$ cat config.mk
export PLATFORM = asap7
export DESIGN_NAME = tone_player
export DESIGN_NICKNAME = d
export VERILOG_FILES = /design/src/rtl/tone_player.sv
export SDC_FILE = /design/constraint.sdc
export NUM_CORES = 1
export LEC_CHECK = 0
export ABC_CLOCK_PERIOD_IN_PS = 810
export BUFFER_PORTS_ARGS = -buffer_cell BUFx2_ASAP7_75t_R
export CAP_MARGIN = 20
export CORE_MARGIN = 1
export CORE_UTILIZATION = 25
export CORNER = TC
export CTS_CLUSTER_SIZE = 20
export DETAILED_ROUTE_END_ITERATION = 7
export GPL_TIMING_DRIVEN = 0
export SYNTH_ARGS = -nofsm -noshare
export SYNTH_HDL_FRONTEND = slang
export SYNTH_SLANG_ARGS = --single-unit
$ cat constraint.sdc
# times in ps, capacitances in fF
create_clock -name clk -period 810 [get_ports clk]
set_input_delay 81 -clock clk [delete_from_list [all_inputs] [get_ports clk]]
set_output_delay 81 -clock clk [all_outputs]
set_load 5 [all_outputs]
$ cat src/rtl/tone_player.sv
// tone_player: note request consumer driving the half-period ROM
// and a square-wave speaker output with a trailing silent gap.
module tone_player #(
  parameter int MS_TICKS = 50000,
  parameter int DUR_W    = 16,
  parameter int GAP_MS   = 10
) (
  input  logic             clk,
  input  logic             reset,
  input  logic             note_valid,
  output logic             note_ready,
  input  logic [3:0]       note_index,
  input  logic [DUR_W-1:0] note_dur_ms,
  input  logic             stop,
  output logic [3:0]       rom_address,
  input  logic [31:0]      rom_data,
  output logic             speaker,
  output logic             playing,
  output logic             done_pulse
);

  localparam int MSW = (MS_TICKS > 1) ? $clog2(MS_TICKS) : 1;
  localparam logic [MSW-1:0] MS_LAST = MSW'(MS_TICKS - 1);
  localparam logic [31:0] GAP_LAST = 32'(GAP_MS * MS_TICKS - 1);
  localparam logic [DUR_W-1:0] DUR_ONE = DUR_W'(1);

  typedef enum logic [1:0] {
    IDLE = 2'd0,
    LOAD = 2'd1,
    TONE = 2'd2,
    GAP  = 2'd3
  } state_t;

  state_t           state_q, state_d;
  logic [3:0]       addr_q, addr_d;
  logic [DUR_W-1:0] dur_q, dur_d;
  logic [31:0]      half_q, half_d;
  logic [31:0]      phase_q, phase_d;
  logic [MSW-1:0]   ms_q, ms_d;
  logic [31:0]      gap_q, gap_d;
  logic             spk_q, spk_d;
  logic             done_q, done_d;

  // Next-state logic: handshake, ROM latch, tone timing, gap, abort
  always_comb begin
    state_d = state_q;
    addr_d  = addr_q;
    dur_d   = dur_q;
    half_d  = half_q;
    phase_d = phase_q;
    ms_d    = ms_q;
    gap_d   = gap_q;
    spk_d   = spk_q;
    done_d  = 1'b0;
    unique case (state_q)
      IDLE: begin
        if (note_valid) begin
          addr_d  = note_index;
          dur_d   = note_dur_ms;
          state_d = LOAD;
        end
      end
      LOAD: begin
        half_d  = rom_data;
        phase_d = '0;
        ms_d    = '0;
        gap_d   = '0;
        spk_d   = 1'b0;
        if (dur_q == '0) begin
          state_d = IDLE;
          done_d  = 1'b1;
        end else begin
          state_d = TONE;
        end
      end
      TONE: begin
        if (half_q != '0) begin
          if (phase_q == half_q - 32'd1) begin
            phase_d = '0;
            spk_d   = ~spk_q;
          end else begin
            phase_d = phase_q + 32'd1;
          end
        end else begin
          spk_d = 1'b0;
        end
        if (ms_q == MS_LAST) begin
          ms_d = '0;
          if (dur_q != '0) begin
            dur_d = dur_q - DUR_ONE;
          end
          if (dur_q <= DUR_ONE) begin
            spk_d   = 1'b0;
            phase_d = '0;
            gap_d   = '0;
            if (GAP_MS == 0) begin
              state_d = IDLE;
              done_d  = 1'b1;
            end else begin
              state_d = GAP;
            end
          end
        end else begin
          ms_d = ms_q + MSW'(1);
        end
      end
      GAP: begin
        spk_d = 1'b0;
        if (gap_q == GAP_LAST) begin
          gap_d   = '0;
          state_d = IDLE;
          done_d  = 1'b1;
        end else begin
          gap_d = gap_q + 32'd1;
        end
      end
      default: state_d = IDLE;
    endcase
    if (stop && (state_q != IDLE)) begin
      state_d = IDLE;
      spk_d   = 1'b0;
      done_d  = 1'b0;
      dur_d   = '0;
      phase_d = '0;
      ms_d    = '0;
      gap_d   = '0;
    end
  end

  // State register with synchronous active-high reset
  always_ff @(posedge clk) begin
    if (reset) begin
      state_q <= IDLE;
      addr_q  <= '0;
      dur_q   <= '0;
      half_q  <= '0;
      phase_q <= '0;
      ms_q    <= '0;
      gap_q   <= '0;
      spk_q   <= 1'b0;
      done_q  <= 1'b0;
    end else begin
      state_q <= state_d;
      addr_q  <= addr_d;
      dur_q   <= dur_d;
      half_q  <= half_d;
      phase_q <= phase_d;
      ms_q    <= ms_d;
      gap_q   <= gap_d;
      spk_q   <= spk_d;
      done_q  <= done_d;
    end
  end

  assign note_ready  = (state_q == IDLE) && !reset;
  assign playing     = (state_q != IDLE);
  assign rom_address = addr_q;
  assign speaker     = spk_q;
  assign done_pulse  = done_q;

endmodule

Word level (Yosys, flattened, before mapping)
Index checks and enable logic that the tools add are counted.
{ "totals": {"regBits": 136, "word_cells": 74, "inputBits": 56} }
{ "classes": {"n_reduce_logical": 18, "n_bitwise": 1, "addsub": 5, "mux": 29, "order_cmp": 1, "eq_ne": 11} }
{ "op_table": {"columns": ["op", "n"], "rows": [
  ["32-bit two-way mux", 7],
  ["32-bit case mux with 3 select lines", 1],
  ["32-bit by 1-bit adder with 32-bit output (second input constant)", 2],
  ["16-bit two-way mux", 4],
  ["16-bit case mux with 2 select lines", 2],
  ["32-bit case mux with 2 select lines", 1],
  ["32-bit by 19-bit equality test with 1-bit output (second input constant)", 1],
  ["32-bit equality test", 1],
  ["32-bit nonzero test", 1],
  ["32-bit by 1-bit subtractor with 32-bit output (second input constant)", 1],
  ["16-bit by 1-bit adder with 16-bit output (second input constant)", 1],
  ["16-bit equality test (second input constant)", 1],
  ["16-bit by 1-bit less-or-equal comparator with 1-bit output (second input constant)", 1],
  ["16-bit logical NOT", 1],
  ["16-bit nonzero test", 1],
  ["16-bit by 1-bit subtractor with 16-bit output (second input constant)", 1],
  ["2-bit two-way mux", 5],
  ["2-bit inequality test (second input constant)", 5],
  ["2-bit case mux with 4 select lines", 1],
  ["4-bit AND reduction", 2],
  ["2-bit nonzero test", 4],
  ["1-bit two-way mux", 6],
  ["2-bit equality test (second input constant)", 2],
  ["1-bit case mux with 2 select lines", 2],
  ["9 further kinds", 11]
]} }

Logic depth before layout (Yosys ltp)
Gate-level depths: netlist (run 1).
{ "depth": {"depth_word": 7, "mapped_depth": 12, "depth_no_buf": 8} }

Least setup slack after synthesis (run 1)
Ideal clock, no wire load.
{ "synth_timing": {"path_kind": "register to register", "startpoint": "register half_q[9]", "endpoint": "register phase_q[12]", "n_path_buf": 2, "path_stages_with_launch": 11, "arrival_time_ps": 443.7, "setup_time_ps": 5.2, "slack_ps": 361.0, "cell_sequence": "DFFHQNx1 AND3x1 BUFx2 AND5x1 XNOR2x2 AO21x1 OR5x1 OR5x2 AO21x2 BUFx6f AND4x2"} }
{ "synth_via": {"elab_chain_cells": 7} }
{ "synth_lines": {"columns": ["item", "line", "rtl"], "rows": [
  ["start, declared", "37", "logic [31:0] half_q, half_d;"],
  ["start signal, assigned", "146", "half_q <= half_d;"],
  ["32-bit by 1-bit subtractor with 32-bit output", "78", "if (phase_q == half_q - 32'd1) begin"],
  ["32-bit equality test", "78", null],
  ["32-bit two-way mux", "78", null],
  ["32-bit two-way mux (*)", "77", "if (half_q != '0) begin"],
  ["32-bit two-way mux", "92", "if (dur_q <= DUR_ONE) begin"],
  ["32-bit two-way mux (*)", "87", "if (ms_q == MS_LAST) begin"],
  ["32-bit case mux with 2 select lines (*)", "55", "unique case (state_q)"],
  ["end signal, assigned", "147", "phase_q <= phase_d;"],
  ["end, declared", "38", "logic [31:0] phase_q, phase_d;"]
]} }
Every way passes the cells marked *; elsewhere a longest branch is shown, timed or not.
A chain may end at the register's enable or synchronous reset.

Final worst setup path (run 1)
{ "layout_timing": {"startpoint": "register half_q[9]", "endpoint": "register phase_q[20]"} }
Same word-level chain as after synthesis.

==> summary.txt, run 1 <==
Outcome
  – Status: completed

Setup path
  – Critical-path maximum fanout: 10
  – Data arrival, critical path: 586 ps
  – Worst setup path category: reg2reg
  – Critical Path RT: 881 ps
  – Crit end category: register
  – CP startpoint kind: register

Layout
  – Post-layout instance area: 141.0 um^2
  – Fin util: 28.62%
  – Nets@finish: 1093
  – Antenna diode count: 0
  – Post-Layout Cell Count: 1214
  – Area growth, synth to finish: 13.65%
  – Share of layout cells above drive strength 1: 40.86%

Synthesis
  – Synth cell count leaders: 136 x DFFHQNx1, 70 x NAND2x1, 69 x AND3x1, 56 x OA211x2, 55 x OR3x1
  – FF+latch count, synth: 136
  – Syn. warnings: 1
  – Main synth FF type: DFFHQNx1
  – Mean Syn Cell Area: 0.1299 um^2
  – Seq/Total Area, Yosys: 31.97%
  – Synth area leader: DFFHQNx1
  – Synth Cell Area: 124.0 um^2
  – Post-Syn Instances: 955
  – Count leader, synth: DFFHQNx1
  – Post-synth ARST share: 0%
  – Post-synth cell types: 43
  – Yosys top cell area share: 31.97%
  – Syn Nets: 1011
  – Synth area leaders: DFFHQNx1 32%, XNOR2x2 5.6%, OA211x2 5.3%

Timing
  – Crit path time final: 515.2 ps
  – Setup TNS: 0 ps
  – Slew headroom: 67.62%
  – Setup violators final: 0
  – Fin crit share: 63.60%
  – Final Hold Viols: 0
  – Fmax: 1941 MHz
  – Max-slew violation count: 0
  – Worst Tran Pin Value: 103.6 ps
  – Unrepaired setup endpoints after global routing: no
  – Skew final: 6.996 ps

Power
  – Total power: 942.1 uW
  – Pwr/cell area: 6683 mW/mm^2
  – Worst VDD drop: 1.884 mV
  – Leak pwr: 131.1 nW

Global route
  – Pin count of the biggest net entering global routing: 17
  – First-pass GRT wire length: 4.553 mm
  – Gr usage total: 6.128%
  – Vias in the first global route: 8557
  – Remaining Overflow, GRT: 0

Floorplan
  – Row Count: 82
  – Core area: 492.6 um^2
  – Top Ports: 64
  – Die area: 589.3 um^2
  – Initial Util: 25.18%
  – Die Height: 24.28 um
  – Die X: 24.28 um

Detailed routing
  – WL per Instance: 2.446 um
  – Routed wl M4: 264 um
  – Initial DRC Count: 242
  – Detailed-route DRC error count: 0
  – Vias: 9489
  – First-pass DRT Iterations: 4
  – M3 Routed Length: 1.401 mm
  – M2 WL: 1.235 mm
  – Post-Route WL: 2.969 mm
  – DRT antenna net count: 0
  – Via density: 7.816

Hold path
  – Worst Hold Class: in2reg

Placed design
  – RD Place Congestion: 0.5601
  – DP HPWL: 2.246 mm
  – Number of buffers added on ports: 63
  – Area after DPL: 133.4 um^2
  – Placed Instances: 1182

Clocking
  – CTS Sinks: 136
  – Clock transition at path regs: 13 ps
  – Clock root buffer: BUFx8
  – Clock buffer depth: 2
  – Hold_buf cts: 0
  – TritonCTS clock tree: done
  – H-tree depth: 4
  – Post CTS Setup Buffer Count: 0
  – Num CTS Buffers: 17
  – Post-CTS Resized: 0
  – Clock latency on the worst-skew pair: 81 ps

Job
  – Total of max-cap violations: 0
[routing by layer]
layer	part of all wire, %	vias to the layer above	track usage, %
M6	0	0	0
M2	42	5267	14.72
M7	0	-	0
M1	-	3647	-
M5	2.3	0	1.519
M4	8.9	65	1.817
M3	47	510	11.82
[logic make-up after synthesis]
kind of cell	synth area share [%]
xor+xnor	9.591
buf+inv	6.159
compound gates	19.18
flops	31.97
simple gates	33.10
[flip-flops by register name, indices dropped and copies added, names as in the netlist]
register     flops
done_pulse       1
rom_address      4
half_q          32
ms_q            16
gap_q           32
phase_q         32
dur_q           16
state_q          2
speaker          1
[where the power goes]
part           total [mW]  switching [mW]  internal (mW)
clock               0.281          0.0967          0.185
sequential          0.258          0.0247          0.234
combinational       0.402           0.206          0.197
[critical path, cell delays in order (launching register included)]
cell and delay (ps):
DFFHQNx1 73, AND3x1 39, BUFx2 36, AND5x1 66, XNOR2x2 48, AO21x1 22
OR5x1 47, OR5x2 73, AO21x2 47, BUFx6f 30, AND3x2 19
[cell usage in the layout, fill, tap and decap left out, types with 24 or more instances in the layout]
cell and count:
BUFx2 108, INVx1 54, AND3x1 69, AND2x2 45, XNOR2x2 43, OA211x2 56
AND4x1 33, XOR2x2 29, OAI21x1 24, DFFHQNx1 136, AO21x1 44, NAND2x1 70
OA21x2 37, OR3x1 55
[final timing paths]
kind / startpoint / slack [ps] / cells past startpoint / end
worst max-delay path: half_q[9]$_SDFFE_PP0P_ / 295 / 10 / phase_q[20]$_SDFFE_PP0P_
worst min-delay path: note_index[0] / 34 / 2 / rom_address[0]$_SDFFE_PP0P_
worst max register to register: half_q[9]$_SDFFE_PP0P_ / 295 / 10 / phase_q[20]$_SDFFE_PP0P_
worst min register to register: gap_q[4]$_SDFFE_PP0P_ / 67 / 2 / gap_q[4]$_SDFFE_PP0P_
[final cells by class]
type                            instances  area (um^2)
Inverter                               54        2.362
Clock buffer                           26        6.984
Fill cell                            2179        351.6
Multi-Input combinational cell        707        76.75
Sequential cell                       136        39.66
Buffer                                 58        5.278
Timing Repair Buffer                   63        4.593
Tap cell                              164        4.782
Clock inverter                          6       0.5686
[metrics by stage]
stage | hold WS (ps) | worst slack (ps)
finish | 33.72 | 294.8
global route | 28.61 | 285.1
CTS | 28.69 | 298.4
detailed placement | 66.07 | 308.6
global placement | 65.39 | 308.0
floorplan | 64.01 | 361.0
Note: power is estimated with default switching activity, not from simulation.
==> run 2: changes to the inputs <==
--- a/config.mk
+++ b/config.mk
@@ -5,7 +5,7 @@
 export SDC_FILE = /design/constraint.sdc
 export NUM_CORES = 1
 export LEC_CHECK = 0
-export ABC_CLOCK_PERIOD_IN_PS = 810
+export ABC_CLOCK_PERIOD_IN_PS = 520
 export BUFFER_PORTS_ARGS = -buffer_cell BUFx2_ASAP7_75t_R
 export CAP_MARGIN = 20
 export CORE_MARGIN = 1
==> constraint.sdc (replaced) <==
# times in ps, capacitances in fF
create_clock -name clk -period 520 [get_ports clk]
set_input_delay 52 -clock clk [delete_from_list [all_inputs] [get_ports clk]]
set_output_delay 52 -clock clk [all_outputs]
set_load 5 [all_outputs]
==> summary.txt, run 2 (synthesis gave the netlist of run 1 again) <==
Clocking
  – Post CTS Setup Buffer Count: 0 (unchanged)
  – Clock buffer depth: 2 (unchanged)
  – Clock transition at path regs: 13 ps (about the same)
  – TritonCTS clock tree: done (unchanged)
  – Clock latency on the worst-skew pair: 80 ps (was 81 ps)
  – H-tree depth: 4 (unchanged)
  – CTS Sinks: 136 (unchanged)
  – Clock root buffer: BUFx8 (unchanged)
  – Num CTS Buffers: 17 (unchanged)

Detailed routing
  – Vias: 9567 (was 9489)
  – First-pass DRT Iterations: 4 (unchanged)
  – Detailed-route DRC error count: 0 (unchanged)
  – Initial DRC Count: 252 (was 242)
  – WL per Instance: 2.446 um (about the same)
  – Via density: 7.855 (was 7.816)
  – DRT antenna net count: 0 (unchanged)
  – Post-Route WL: 2.979 mm (was 2.969 mm)

Global route
  – Remaining Overflow, GRT: 0 (unchanged)
  – Vias in the first global route: 8572 (was 8557)
  – Pin count of the biggest net entering global routing: 17 (unchanged)
  – First-pass GRT wire length: 4.554 mm (was 4.553 mm)
  – Gr usage total: 6.130% (was 6.128%)

Timing
  – Worst Tran Pin Value: 105.0 ps (was 103.6 ps)
  – Setup TNS: 0 ps (unchanged)
  – Max-slew violation count: 0 (unchanged)
  – Fmax: 1975 MHz (was 1941 MHz)
  – Setup violators final: 0 (unchanged)
  – Crit path time final: 506.3 ps (was 515.2 ps)
  – Fin crit share: 97.36% (was 63.60%)
  – Slew headroom: 67.18% (was 67.62%)
  – Final Hold Viols: 0 (unchanged)
  – Final setup margin: 13.74 ps (was 294.8 ps)
  – Skew final: 6.810 ps (was 6.996 ps)
  – Worst hold margin: 4.499 ps (was 33.72 ps)
  – Unrepaired setup endpoints after global routing: no (unchanged)

Setup path
  – Critical-path maximum fanout: 10 (unchanged)
  – RR Endpoint: phase_q[20]$_SDFFE_PP0P_ (unchanged)
  – Worst R2R Path Depth: 10 (unchanged)
  – Reg2reg start: half_q[16]$_SDFFE_PP0P_ (was half_q[9]$_SDFFE_PP0P_)
  – Worst setup path category: reg2reg (unchanged)
  – Critical Path RT: 591 ps (was 881 ps)
  – Crit end category: register (unchanged)
  – CP startpoint kind: register (unchanged)
  – Data arrival, critical path: 578 ps (was 586 ps)
  – R2R setup slack: 14 ps (was 295 ps)

Layout
  – Commonest non-fill, non-tap cell in the layout: DFFHQNx1 (unchanged)
  – Antenna diode count: 0 (unchanged)
  – Biggest registers after layout: gap_q: 32 flops, half_q: 32 flops, phase_q: 32 flops (unchanged)
  – Fin util: 28.71% (was 28.62%)
  – Most frequent cells in the layout: 136 x DFFHQNx1, 112 x BUFx2, 70 x NAND2x1 (was 136 x DFFHQNx1, 108 x BUFx2, 70 x NAND2x1)
  – Post-Layout Cell Count: 1218 (was 1214)
  – Area growth, synth to finish: 14.02% (was 13.65%)
  – Fillers: 2180 (was 2179)
  – Nets@finish: 1097 (was 1093)
  – Share of layout cells above drive strength 1: 41.18% (was 40.86%)

Hold path
  – Worst Hold Class: in2reg (unchanged)
  – Hold path start: rom_data[28] (was note_index[0])
  – Hold Path Sink: half_q[28]$_SDFFE_PP0P_ (was rom_address[0]$_SDFFE_PP0P_)
  – Worst Hold Depth: 2 (unchanged)

Floorplan
  – Core area: 492.6 um^2 (unchanged)
  – Top Ports: 64 (unchanged)
  – Row Count: 82 (unchanged)
  – Die X: 24.28 um (unchanged)
  – Die Height: 24.28 um (unchanged)
  – Die area: 589.3 um^2 (unchanged)
  – Initial Util: 25.18% (unchanged)

Job
  – Total of max-cap violations: 0 (unchanged)

Placed design
  – Number of buffers added on ports: 63 (unchanged)
  – RD Place Congestion: 0.5601 (unchanged)
  – DP HPWL: 2.246 mm (unchanged)
  – Placed Instances: 1182 (unchanged)
  – Setup slack after placement: 18.64 ps (was 308.6 ps)

Power
  – Sw Ratio: 34.82% (was 34.72%)
  – Pwr/cell area: 10400 mW/mm^2 (was 6683 mW/mm^2)
  – Worst VDD drop: 2.952 mV (was 1.884 mV)
  – Comb power frac: 42.8% (was 42.7%)
  – Reg power frac: 27.4% (about the same)
  – Int Pwr: 958.9 uW (was 614.9 uW)
  – Leak pwr: 131.4 nW (was 131.1 nW)
  – P_sw: 512.4 uW (was 327.1 uW)
  – Clock Power Share: 29.8% (was 29.9%)

Outcome
  – Status: completed (unchanged)
run 2: cell count changes in the layout (fill, tap and decap cells not counted):
cell    change
BUFx2       +4
AND5x1      -1
AND5x2      +1
run 2: power by group through the flow:
stage | clock (mW) | sequential (mW) | combinational [mW]
CTS | 0.443 | 0.402 | 0.623
detailed placement | 0 | 0.411 | 0.620
global route | 0.454 | 0.405 | 0.652
global placement | 0 | 0.411 | 0.619
floorplan | 0 | 0.404 | 0.538
finish | 0.439 | 0.402 | 0.630
run 2: timing repair:
action | 4_1_cts | 5_1_grt
hold endpoints to repair | 2 | 2
hold buffers | 2 | 2
endpoints found under the setup margin | 0 | 20
resized for setup | 0 | 1
run 2: worst max-delay path by stage:
stage / from / end / cells past startpoint
after floorplan: half_q[9]$_SDFFE_PP0P_ / phase_q[12]$_SDFFE_PP0P_ / 10
after global placement: half_q[9]$_SDFFE_PP0P_ / phase_q[12]$_SDFFE_PP0P_ / 10
after detailed placement: half_q[9]$_SDFFE_PP0P_ / phase_q[13]$_SDFFE_PP0P_ / 10
after CTS: half_q[9]$_SDFFE_PP0P_ / phase_q[13]$_SDFFE_PP0P_ / 10
after global routing: half_q[16]$_SDFFE_PP0P_ / phase_q[12]$_SDFFE_PP0P_ / 10
final: half_q[16]$_SDFFE_PP0P_ / phase_q[20]$_SDFFE_PP0P_ / 10
run 2: final cells by class:
class | count | area, um^2 | share of cell area [%]
Clock buffer | 26 | 6.984 | 4.938
Tap cell | 164 | 4.782 | 3.381
Sequential cell | 136 | 39.66 | 28.04
Buffer | 58 | 5.278 | 3.732
Timing Repair Buffer | 67 | 4.884 | 3.453
Inverter | 54 | 2.362 | 1.670
Clock inverter | 6 | 0.5686 | 0.4020
Multi-Input combinational cell | 707 | 76.92 | 54.39
run 2: per-stage QoR:
step / total power, mW / cell area (um^2)
floorplan: 0.9422 / 124.0
global placement: 1.030 / 133.4
detailed placement: 1.031 / 133.4
CTS: 1.468 / 141.1
global route: 1.510 / 141.4
finish: 1.471 / 141.4
run 2: worst max-delay path: stages, from the launching register on:
cell	delay, ps
DFFHQNx1	79
AND4x1	44
BUFx6f	23
AND5x1	44
AND4x2	44
XNOR2x2	39
OR5x1	54
OR5x2	69
AO21x2	47
BUFx6f	29
AND3x2	19
run 2: metal layers:
layer	part of all wire [%]	global-route usage (%)	vias up	wire (um)
M4	8.1	1.791	65	240
M6	0	0	0	0
M1	-	-	3656	-
M3	47	11.83	519	1415
M5	2.2	1.519	0	67
M2	42	14.74	5327	1255
M7	0	0	-	0
==> run 3: changes to the inputs <==
--- a/config.mk
+++ b/config.mk
@@ -14,6 +14,8 @@
 export CTS_CLUSTER_SIZE = 20
 export DETAILED_ROUTE_END_ITERATION = 7
 export GPL_TIMING_DRIVEN = 0
+export REMOVE_ABC_BUFFERS = 1
+export SKIP_CTS_REPAIR_TIMING = 1
 export SYNTH_ARGS = -nofsm -noshare
 export SYNTH_HDL_FRONTEND = slang
 export SYNTH_SLANG_ARGS = --single-unit
==> summary.txt, run 3 (synthesis gave the netlist of run 1 again) <==
Setup path
  – WP buf/inv: 0 (was 2)
  – Worst setup path startpoint: half_q[1]$_SDFFE_PP0P_ (was half_q[16]$_SDFFE_PP0P_)
  – RR Endpoint: phase_q[2]$_SDFFE_PP0P_ (was phase_q[20]$_SDFFE_PP0P_)
  – Data arrival, critical path: 573 ps (was 578 ps)
  – Crit end category: register (unchanged)
  – Critical Path, Cell by Cell: AND4x2 -> AND5x1 -> XNOR2x2 -> AO21x1 -> OR5x1 -> OR5x2 -> AO21x2 -> AND4x2 (was AND4x1 -> BUFx6f -> AND5x1 -> AND4x2 -> XNOR2x2 -> OR5x1 -> OR5x2 -> AO21x2 -> BUFx6f -> AND3x2)
  – Setup crit end: phase_q[2]$_SDFFE_PP0P_ (was phase_q[20]$_SDFFE_PP0P_)
  – R2R setup slack: 14 ps (about the same)
  – Critical-path maximum fanout: 13 (was 10)
  – Cell family with most CP delay: simple AND/OR/NAND/NOR gates (unchanged)
  – CP max-delay cell: DFFHQNx1 (unchanged)
  – Slowest stage delay, CP: 81 ps (was 79 ps)
  – Worst setup path category: reg2reg (unchanged)
  – Worst R2R Path Depth: 8 (was 10)
  – Critical Path RT: 587 ps (was 591 ps)
  – CP Depth: 8 (was 10)
  – Reg2reg start: half_q[1]$_SDFFE_PP0P_ (was half_q[16]$_SDFFE_PP0P_)
  – CP startpoint kind: register (unchanged)
  – Top cell by count, worst path: AND4x2 (was BUFx6f)

Timing
  – Skew final: 23.69 ps (was 6.810 ps)
  – Setup violators final: 0 (unchanged)
  – Fmax: 1977 MHz (was 1975 MHz)
  – Slew headroom: 26.00% (was 67.18%)
  – Fin crit share: 97.26% (was 97.36%)
  – Final Hold Viols: 0 (unchanged)
  – Crit path time final: 505.7 ps (was 506.3 ps)
  – Worst Tran Pin Value: 236.8 ps (was 105.0 ps)
  – Unrepaired setup endpoints after global routing: no (unchanged)
  – Max-slew violation count: 0 (unchanged)

Clocking
  – Clock transition at path regs: 13 ps (about the same)
  – Clock latency on the worst-skew pair: 93 ps (was 80 ps)
  – CTS Sinks: 136 (unchanged)
  – H-tree depth: 4 (unchanged)
  – TritonCTS clock tree: done (unchanged)
  – Clock buffer depth: 2 (unchanged)
  – Num CTS Buffers: 17 (unchanged)
  – Clock root buffer: BUFx8 (unchanged)

Placed design
  – Area after DPL: 129.9 um^2 (was 133.4 um^2)
  – Number of buffers added on ports: 63 (unchanged)
  – RD Place Congestion: 0.5453 (was 0.5601)
  – DP HPWL: 1.977 mm (was 2.246 mm)

Power
  – Reg power frac: 29.5% (was 27.4%)
  – Pwr/cell area: 10170 mW/mm^2 (was 10400 mW/mm^2)
  – Sw Ratio: 35.32% (was 34.82%)
  – Worst VDD drop: 3.156 mV (was 2.952 mV)
  – Comb power frac: 40.6% (was 42.8%)
  – Clock Power Share: 29.9% (was 29.8%)
  – P_sw: 500.8 uW (was 512.4 uW)
  – Int Pwr: 917.1 uW (was 958.9 uW)
  – Leak pwr: 128.1 nW (was 131.4 nW)

Detailed routing
  – Via density: 7.625 (was 7.855)
  – M2 WL: 1.163 mm (was 1.255 mm)
  – Initial DRC Count: 171 (was 252)
  – First-pass DRT Iterations: 6 (was 4)
  – Routed wl M4: 198 um (was 240 um)
  – WL per Instance: 2.291 um (was 2.446 um)
  – Post-Route WL: 2.729 mm (was 2.979 mm)
  – DRT antenna net count: 0 (unchanged)
  – Vias: 9081 (was 9567)
  – M3 Routed Length: 1.302 mm (was 1.415 mm)
  – Detailed-route DRC error count: 0 (unchanged)

Hold path
  – Worst Hold Class: in2reg (unchanged)
  – Worst Hold Depth: 3 (was 2)

Layout
  – Post-layout instance area: 139.4 um^2 (was 141.4 um^2)
  – Area growth, synth to finish: 12.35% (was 14.02%)
  – Fin util: 28.29% (was 28.71%)
  – Nets@finish: 1070 (was 1097)
  – Commonest non-fill, non-tap cell in the layout: DFFHQNx1 (unchanged)
  – Biggest registers after layout: gap_q: 32 flops, half_q: 32 flops, phase_q: 32 flops (unchanged)
  – Most frequent cells in the layout: 135 x DFFHQNx1, 87 x BUFx2, 69 x NAND2x1 (was 136 x DFFHQNx1, 112 x BUFx2, 70 x NAND2x1)
  – Antenna diode count: 0 (unchanged)
  – Share of layout cells above drive strength 1: 40.12% (was 41.18%)

Global route
  – Pin count of the biggest net entering global routing: 38 (was 17)
  – First-pass GRT wire length: 4.198 mm (was 4.554 mm)
  – Gr usage total: 5.626% (was 6.130%)
  – Remaining Overflow, GRT: 0 (unchanged)
  – Vias in the first global route: 8155 (was 8572)

Outcome
  – Status: completed (unchanged)

Floorplan
  – Initial Util: 25.18% (unchanged)
  – Core area: 492.6 um^2 (unchanged)
  – Die X: 24.28 um (unchanged)
  – Row Count: 82 (unchanged)
  – Top Ports: 64 (unchanged)
  – Die area: 589.3 um^2 (unchanged)
  – Die Height: 24.28 um (unchanged)

Job
  – Total of max-cap violations: 0 (unchanged)
[run 3: cell count changes in the layout (fill, tap and decap cells not counted), moves of 2 or more]
cell,delta
BUFx2,-25
INVx3,+3
BUFx4f,-2
INVx2,+2
AND4x1,-2
INVx6,+3
BUFx6f,-11
BUFx10,+5
INVx1,-2
AND4x2,+2
[run 3: worst register-to-register path, stage by stage, from the launching register on]
cell	delay (ps)
DFFHQNx1	81
AND4x2	71
AND5x1	69
XNOR2x2	51
AO21x1	24
OR5x1	46
OR5x2	74
AO21x2	50
AND4x2	32
[run 3: how the worst min path moves through the flow]
stage	startpoint	to	slack (ps)
finish	stop	done_pulse$_SDFF_PP0_	3
global route	stop	done_pulse$_SDFF_PP0_	0.4
CTS	rom_data[22]	half_q[22]$_SDFFE_PP0P_	-0.1
detailed placement	gap_q[4]$_SDFFE_PP0P_	gap_q[4]$_SDFFE_PP0P_	67
global placement	gap_q[4]$_SDFFE_PP0P_	gap_q[4]$_SDFFE_PP0P_	66
floorplan	reset	done_pulse$_SDFF_PP0_	60
[run 3: power groups by stage]
stage                     registers [mW]  clock network [mW]  logic, mW
final                              0.418               0.424      0.576
after global placement             0.426                   0      0.556
after detailed placement           0.426                   0      0.564
after floorplan                    0.416                   0      0.485
after global routing               0.421               0.440      0.601
after CTS                          0.418               0.427      0.567
[run 3: routing by layer]
layer	up-vias	part of all wire [%]	global-route usage, %
M4	50	7.3	1.824
M5	0	2.4	1.698
M6	0	0	0
M3	404	48	10.50
M1	3604	-	-
M7	-	0	0
M2	5023	43	13.54
[run 3: area by class of cell]
cell class                 count  area (um^2)
sequential                   136        39.67
clock buffer                  21        6.226
fill                        2139        353.2
clock inverter                11        1.035
timing repair buffer          96        8.194
inverter                      54        2.391
multi-input combinational    709        77.07
tap                          164        4.782
[run 3: per-stage QoR]
step	std cells	hold slack, ps	power (mW)	setup TNS [ps]	setup WS (ps)
floorplan	897	59.75	0.9007	-1764	-112.6
global placement	1124	66.37	0.9820	-10283	-223.9
detailed placement	1133	66.75	0.9902	-241.1	-27.36
CTS	1165	-0.1459	1.411	-551.1	-31.00
global route	1191	0.3869	1.462	0	1.543
finish	1191	3.097	1.418	0	14.27
